$ cat src/rtl/csr_pkg.sv
// Shared constants and types for the machine-mode CSR file and trap sequencer.
package csr_pkg;

  localparam int XLEN = 32;

  localparam logic [11:0] CSR_MSTATUS  = 12'h300;
  localparam logic [11:0] CSR_MTVEC    = 12'h305;
  localparam logic [11:0] CSR_MSCRATCH = 12'h340;
  localparam logic [11:0] CSR_MEPC     = 12'h341;
  localparam logic [11:0] CSR_MCAUSE   = 12'h342;
  localparam logic [11:0] CSR_MCYCLE   = 12'hB00;
  localparam logic [11:0] CSR_MCYCLEH  = 12'hB80;

  localparam logic [XLEN-1:0] MCAUSE_ECALL_M = 32'd11;

  typedef enum logic [1:0] {
    LU_NOP   = 2'b00,
    LU_WRITE = 2'b01,
    LU_SET   = 2'b10,
    LU_CLEAR = 2'b11
  } csr_lu_e;

  typedef enum logic {
    S_IDLE,
    S_REDIRECT
  } state_e;

  localparam int MSTATUS_MIE    = 3;
  localparam int MSTATUS_MPIE   = 7;
  localparam int MSTATUS_MPP_LO = 11;
  localparam int MSTATUS_MPP_HI = 12;

endpackage

$ cat src/rtl/csr_alu.sv
// CSR read-modify-write combiner: write, set or clear the old value.
module csr_alu
  import csr_pkg::*;
(
  input  logic [XLEN-1:0] i_old,
  input  logic [XLEN-1:0] i_op,
  input  logic [1:0]      i_ctrl,
  output logic [XLEN-1:0] o_new
);

  always_comb begin
    o_new = i_old;
    case (i_ctrl)
      LU_WRITE: o_new = i_op;
      LU_SET:   o_new = i_old | i_op;
      LU_CLEAR: o_new = i_old & ~i_op;
      default:  o_new = i_old;
    endcase
  end

endmodule

$ cat src/rtl/csr_trap_unit.sv
// Machine-mode CSR file and ecall/mret trap sequencer with a one-cycle redirect.
// Optional 64-bit mcycle counter is built when CSR_MCYCLE_EN is defined.
module csr_trap_unit
  import csr_pkg::*;
(
  input  logic            clk,
  input  logic            rst,
  input  logic            i_valid,
  input  logic            i_ecall,
  input  logic            i_mret,
  input  logic            i_csrWrite,
  input  logic            i_csrSrc,
  input  logic [1:0]      i_csrLUCtrl,
  input  logic [11:0]     i_csrAddr,
  input  logic [XLEN-1:0] i_rs1Data,
  input  logic [4:0]      i_zimm,
  input  logic [XLEN-1:0] i_pc,
  output logic [XLEN-1:0] o_csrRdata,
  output logic            o_redirect,
  output logic [XLEN-1:0] o_redirectPc,
  output logic            o_busy
);

  state_e          state_q, state_d;
  logic            mie_q, mie_d;
  logic            mpie_q, mpie_d;
  logic [XLEN-1:0] mtvec_q, mtvec_d;
  logic [XLEN-1:0] mscratch_q, mscratch_d;
  logic [XLEN-1:0] mepc_q, mepc_d;
  logic [XLEN-1:0] mcause_q, mcause_d;
  logic            redirect_q, redirect_d;
  logic [XLEN-1:0] redirect_pc_q, redirect_pc_d;
`ifdef CSR_MCYCLE_EN
  logic [63:0]     mcycle_q, mcycle_d;
`endif

  logic [XLEN-1:0] csr_rdata;
  logic [XLEN-1:0] operand;
  logic [XLEN-1:0] wdata;
  logic            idle;
  logic            take_ecall;
  logic            take_mret;
  logic            do_write;

  always_comb begin
    csr_rdata = '0;
    case (i_csrAddr)
      CSR_MSTATUS: begin
        csr_rdata[MSTATUS_MIE]  = mie_q;
        csr_rdata[MSTATUS_MPIE] = mpie_q;
        csr_rdata[MSTATUS_MPP_HI:MSTATUS_MPP_LO] = 2'b11;
      end
      CSR_MTVEC:    csr_rdata = mtvec_q;
      CSR_MSCRATCH: csr_rdata = mscratch_q;
      CSR_MEPC:     csr_rdata = mepc_q;
      CSR_MCAUSE:   csr_rdata = mcause_q;
`ifdef CSR_MCYCLE_EN
      CSR_MCYCLE:   csr_rdata = mcycle_q[31:0];
      CSR_MCYCLEH:  csr_rdata = mcycle_q[63:32];
`endif
      default:      csr_rdata = '0;
    endcase
  end

  assign o_csrRdata = i_csrWrite ? csr_rdata : '0;
  assign operand    = i_csrSrc ? {27'd0, i_zimm} : i_rs1Data;

  csr_alu u_alu (
    .i_old  (csr_rdata),
    .i_op   (operand),
    .i_ctrl (i_csrLUCtrl),
    .o_new  (wdata)
  );

  // Priority ecall > mret > CSR write; REDIRECT swallows everything.
  assign idle       = (state_q == S_IDLE);
  assign take_ecall = i_valid & idle & i_ecall;
  assign take_mret  = i_valid & idle & i_mret & ~i_ecall;
  assign do_write   = i_valid & idle & i_csrWrite & ~i_ecall & ~i_mret
                    & (i_csrLUCtrl != LU_NOP);

  always_comb begin
    state_d       = S_IDLE;
    mie_d         = mie_q;
    mpie_d        = mpie_q;
    mtvec_d       = mtvec_q;
    mscratch_d    = mscratch_q;
    mepc_d        = mepc_q;
    mcause_d      = mcause_q;
    redirect_d    = 1'b0;
    redirect_pc_d = redirect_pc_q;
    if (take_ecall) begin
      mepc_d        = {i_pc[31:2], 2'b00};
      mcause_d      = MCAUSE_ECALL_M;
      mpie_d        = mie_q;
      mie_d         = 1'b0;
      redirect_pc_d = {mtvec_q[31:2], 2'b00};
      redirect_d    = 1'b1;
      state_d       = S_REDIRECT;
    end else if (take_mret) begin
      mie_d         = mpie_q;
      mpie_d        = 1'b1;
      redirect_pc_d = mepc_q;
      redirect_d    = 1'b1;
      state_d       = S_REDIRECT;
    end else if (do_write) begin
      case (i_csrAddr)
        CSR_MSTATUS: begin
          mie_d  = wdata[MSTATUS_MIE];
          mpie_d = wdata[MSTATUS_MPIE];
        end
        CSR_MTVEC:    mtvec_d    = {wdata[31:2], 2'b00};
        CSR_MSCRATCH: mscratch_d = wdata;
        CSR_MEPC:     mepc_d     = {wdata[31:2], 2'b00};
        CSR_MCAUSE:   mcause_d   = wdata;
        default:      ;
      endcase
    end
  end

`ifdef CSR_MCYCLE_EN
  // A written half takes the value as-is; the other half keeps counting.
  always_comb begin
    mcycle_d = mcycle_q + 64'd1;
    if (do_write && i_csrAddr == CSR_MCYCLE)
      mcycle_d[31:0] = wdata;
    if (do_write && i_csrAddr == CSR_MCYCLEH)
      mcycle_d[63:32] = wdata;
  end

  always_ff @(posedge clk or posedge rst) begin
    if (rst) mcycle_q <= '0;
    else     mcycle_q <= mcycle_d;
  end
`endif

  always_ff @(posedge clk or posedge rst) begin
    if (rst) begin
      state_q       <= S_IDLE;
      mie_q         <= 1'b0;
      mpie_q        <= 1'b0;
      mtvec_q       <= '0;
      mscratch_q    <= '0;
      mepc_q        <= '0;
      mcause_q      <= '0;
      redirect_q    <= 1'b0;
      redirect_pc_q <= '0;
    end else begin
      state_q       <= state_d;
      mie_q         <= mie_d;
      mpie_q        <= mpie_d;
      mtvec_q       <= mtvec_d;
      mscratch_q    <= mscratch_d;
      mepc_q        <= mepc_d;
      mcause_q      <= mcause_d;
      redirect_q    <= redirect_d;
      redirect_pc_q <= redirect_pc_d;
    end
  end

  assign o_redirect   = redirect_q;
  assign o_redirectPc = redirect_pc_q;
  assign o_busy       = (state_q == S_REDIRECT);

endmodule

$ cat config.mk
export PLATFORM = asap7
export DESIGN_NAME = csr_trap_unit
export DESIGN_NICKNAME = d
export VERILOG_FILES = /design/src/rtl/csr_pkg.sv /design/src/rtl/csr_alu.sv /design/src/rtl/csr_trap_unit.sv
export SDC_FILE = /design/constraint.sdc
export NUM_CORES = 1
export LEC_CHECK = 0
export ABC_AREA = 1
export BUFFER_PORTS_ARGS = -buffer_cell BUFx2_ASAP7_75t_R
export CAP_MARGIN = 25
export CORE_UTILIZATION = 59
export CORNER = BC
export DETAILED_ROUTE_END_ITERATION = 8
export GPL_TIMING_DRIVEN = 0
export PLACE_DENSITY = 0.83
export SYNTH_ARGS = -nofsm -noshare
export SYNTH_HDL_FRONTEND = slang
export SYNTH_HIERARCHICAL = 1
export SYNTH_MINIMUM_KEEP_SIZE = 0
export SYNTH_SLANG_ARGS = --single-unit
$ cat constraint.sdc
# times in ps, capacitances in fF
create_clock -name clk -period 340 [get_ports clk]
set_input_delay 17 -clock clk [delete_from_list [all_inputs] [get_ports clk]]
set_output_delay 17 -clock clk [all_outputs]
set_load 3 [all_outputs]
==> impl_metrics.py <==
metrics = {
    "yosys": {
        "ys_types": 28,
        "syn_area_per_cell_um2": 0.124,
        "synthAdderAreaFrac": 0,
        "async_reset_ff_frac": 1.00,
        "synthFlopType": "DFFASRHQNx1",
        "synth_seq_area_share": 0.384,
        "ys_ff_latch": 157,
        "syn_area_um2": 155,
        "synth_comb_area_leader": "simple AND/OR/NAND/NOR gates",
        "synth-xor-area-share": 0.00104,
        "syn_inst": 1247,
        "synthSimpleGateAreaFrac": 0.255,
        "yosys_warnings": 33,
        "synth_compound_area_frac": 0.249,
    },
    "setup_path": {
        "critical_path_class": "in -> reg",
        "slowest_stage": "BUFx2",
        "crit_fanout": 10,
        "path_buf_inv": 7,
        "cp.required_ps": 397,
        "r2r_slack_ps": 99,
        "reg2reg_depth": 8,
        "max_stage_delay_ps": 33,
        "end_kind": "flip-flop",
        "r2r-start": "o_redirect",
        "cp_top_family": "simple AND/OR/NAND/NOR gates",
        "regToRegEndpoint": "mepc_q[28]",
        "cp.arrival_ps": 320,
        "crit_chain": "BUFx2 -> AND2x2 -> NAND2x1 -> NOR2x2 -> AND2x2 -> BUFx6f -> BUFx2 -> AOI22x1 -> NAND2x1 -> INVx1 -> AOI21x1 -> NAND2x1 -> NAND2x1 -> INVx1 -> NOR2x1 -> AOI21x1 -> BUFx2 -> OAI21x1 -> BUFx2",
        "startpoint_type": "primary input",
    },
    "finish": {
        "areaGrowthSynthToFinish_pct": 22.9,
        "fin_nets": 1764,
        "drive_gt1_frac": 0.271,
        "final_cells": 1805,
        "final_cell_mix": "BUFx2, INVx1, NAND2x1",
        "post-route-util": 0.740,
        "final_common_cell": "BUFx2",
        "n_antenna_cell": 0,
    },
    "power_and_ir_drop": {
        "comb_power_share": 0.260,
        "ir_drop_mv": 3.86,
        "leakage_nw": 102,
        "swShare": 0.374,
        "seq_power_share": 0.325,
        "p_int_mw": 1.02,
        "total_power_mw": 1.63,
        "p_sw_mw": 0.608,
        "powerDensity_mw_per_mm2": 8550,
        "power_frac_clock": 0.415,
    },
    "cts": {
        "clkTransAtPathRegs_ps": 13,
        "htree_levels": 4,
        "cts.sinks": 157,
        "cts_made_buffers": 17,
        "insertion_delay_ps": 65,
        "cts_tree": "done",
        "ctsResizeCount": 0,
        "clockBufferDepth": 2,
        "cts_root_buf": "BUFx4",
    },
    "timing": {
        "worst_pin_slew_ps": 86.6,
        "min_period_ps": 263,
        "rsz0062_at_grt": "false",
        "maxSlewHeadroom": 0.729,
        "skew_ps": 4.08,
        "hold_viol_final": 0,
        "period_share": 0.773,
        "finalSetupViolations": 0,
        "setup_tns_ps": 0,
        "fmax_ghz": 3.81,
        "slew_viol_final": 0,
    },
    "routing": {
        "avgViaCountPerCell": 6.88,
        "drtIter0Drc": 229,
        "wirelength_mm": 3.91,
        "drtPass1Iterations": 3,
        "num_vias": 12400,
        "remaining_drc_errors": 0,
        "antenna_left": 0,
        "detail_route.wl_per_cell_um": 2.16,
    },
    "job": {
        "cap_violations": 0,
    },
    "placed_design": {
        "dp_hpwl_mm": 2.81,
        "portBuffers": 151,
        "dp.cells": 1676,
        "routabilityCongestion": 0.579,
    },
    "hold_path": {
        "hold_end": "mepc_q[10]",
        "hold_path_startpoint": "i_pc[10]",
        "hold_class": "in -> reg",
        "holdPathStages": 6,
    },
    "floorplanning": {
        "fp.dieH_um": 18.2,
        "fp.dieW_um": 18.2,
        "rows": 59,
        "start_util": 0.602,
        "core_area_um2": 257,
        "io_pins": 156,
        "dieArea_um2": 331,
    },
    "global_routing": {
        "grt_pass1_wl_mm": 5.94,
        "grt_start_max_net_pins": 60,
        "grt_pass1_vias": 11500,
        "track_usage": 0.145,
        "overflow": 0,
    },
    "run_status": {
        "outcome": "finished, final reports clean",
    },
}
-- worst max-delay path by stage --
stage	slack, ps	end	cells past startpoint	start
2_1_floorplan	28	mcause_q[0]	1	rst
3_3_place_gp	-80	mepc_q[9]	2	rst
3_5_place_dp	42	mepc_q[3]	17	i_csrAddr[3]
4_1_cts	85	mepc_q[26]	19	i_csrAddr[9]
5_1_grt	73	mepc_q[26]	19	i_csrAddr[9]
6_report	77	mepc_q[26]	19	i_csrAddr[9]
-- synth_stat cells, drive strengths merged, types with 30 or more instances --
library cell | number | share of area
OAI21 | 53 | 0.040
NAND2 | 255 | 0.15
AOI22 | 55 | 0.052
OA21 | 40 | 0.026
AO22 | 30 | 0.025
AO21 | 69 | 0.039
DFFASRHQN | 157 | 0.38
INV | 247 | 0.070
BUF | 72 | 0.040
NOR2 | 117 | 0.067
AOI21 | 87 | 0.065
AND2 | 42 | 0.024
-- kinds of logic (layout without fill, tap and decap cells) --
| family | Yosys count | after routing |
|---|---|---|
| AND/OR/NAND/NOR | 433 | 433 |
| AO/OA/AOI/OAI | 335 | 335 |
| buffers and inverters | 319 | 602 |
| flip-flops | 157 | 157 |
| other | 2 | 159 |
| XOR/XNOR | 1 | 1 |
-- flip-flops by register name (all words and copies together) (netlist names) --
| register | count |
|---|---|
| mcause_q | 32 |
| mepc_q | 30 |
| mie_q | 1 |
| mpie_q | 1 |
| mscratch_q | 32 |
| mtvec_q | 30 |
| o_redirect | 1 |
| o_redirectPc | 30 |
-- layer usage --
| layer | global-route usage | wire length (um) |
|---|---|---|
| M7 | 0 | 0 |
| M4 | 0.0386 | 614 |
| M2 | 0.329 | 1190 |
| M6 | 0 | 0 |
| M5 | 0.0319 | 109 |
| M3 | 0.308 | 1990 |
-- power by group through the flow --
| stage | registers (mW) | logic [mW] | clock network, mW |
|---|---|---|---|
| global placement | 0.542 | 0.384 | 0 |
| global route | 0.531 | 0.441 | 0.692 |
| floorplan | 0.539 | 0.292 | 0 |
| CTS | 0.529 | 0.420 | 0.671 |
| finish | 0.529 | 0.424 | 0.675 |
| detailed placement | 0.540 | 0.391 | 0 |
-- through the flow --
| stage | cell area [um2] | hold slack, ps | setup WS [ps] |
|---|---|---|---|
| after floorplan | 162 | 20.8 | 28.5 |
| after global placement | 176 | 33.6 | -80.1 |
| after detailed placement | 177 | 26.3 | 42.2 |
| after CTS | 190 | 0.230 | 85.3 |
| after global routing | 190 | 0.841 | 73.3 |
| final | 190 | 1.77 | 77.3 |
-- layout make-up --
cell class                      instances  area (um2)
Tie cell                              159        6.95
Sequential cell                       157        59.5
Tap cell                              118        3.44
Clock buffer                           19        3.83
Clock inverter                         13        2.22
Multi-Input combinational cell        769        78.3
Timing Repair Buffer                  251        19.0
Fill cell                            1347        66.8
Buffer                                 72        6.20
Inverter                              247        10.9
-- timing repair --
action | 4_1_cts | 5_1_grt
hold buffers | 95 | 2
endpoints found under the hold margin | 104 | 2
setup buffers | 0 | 0
-- worst reg2reg max path, delay by kind of cell, from the launching register on --
kind	cells	stage delay (ps)
flip-flops	1	47
buffers and inverters	4	110
AND/OR/NAND/NOR	2	46
AO/OA/AOI/OAI	2	25
No activity file was read; power rests on OpenSTA's default activity.
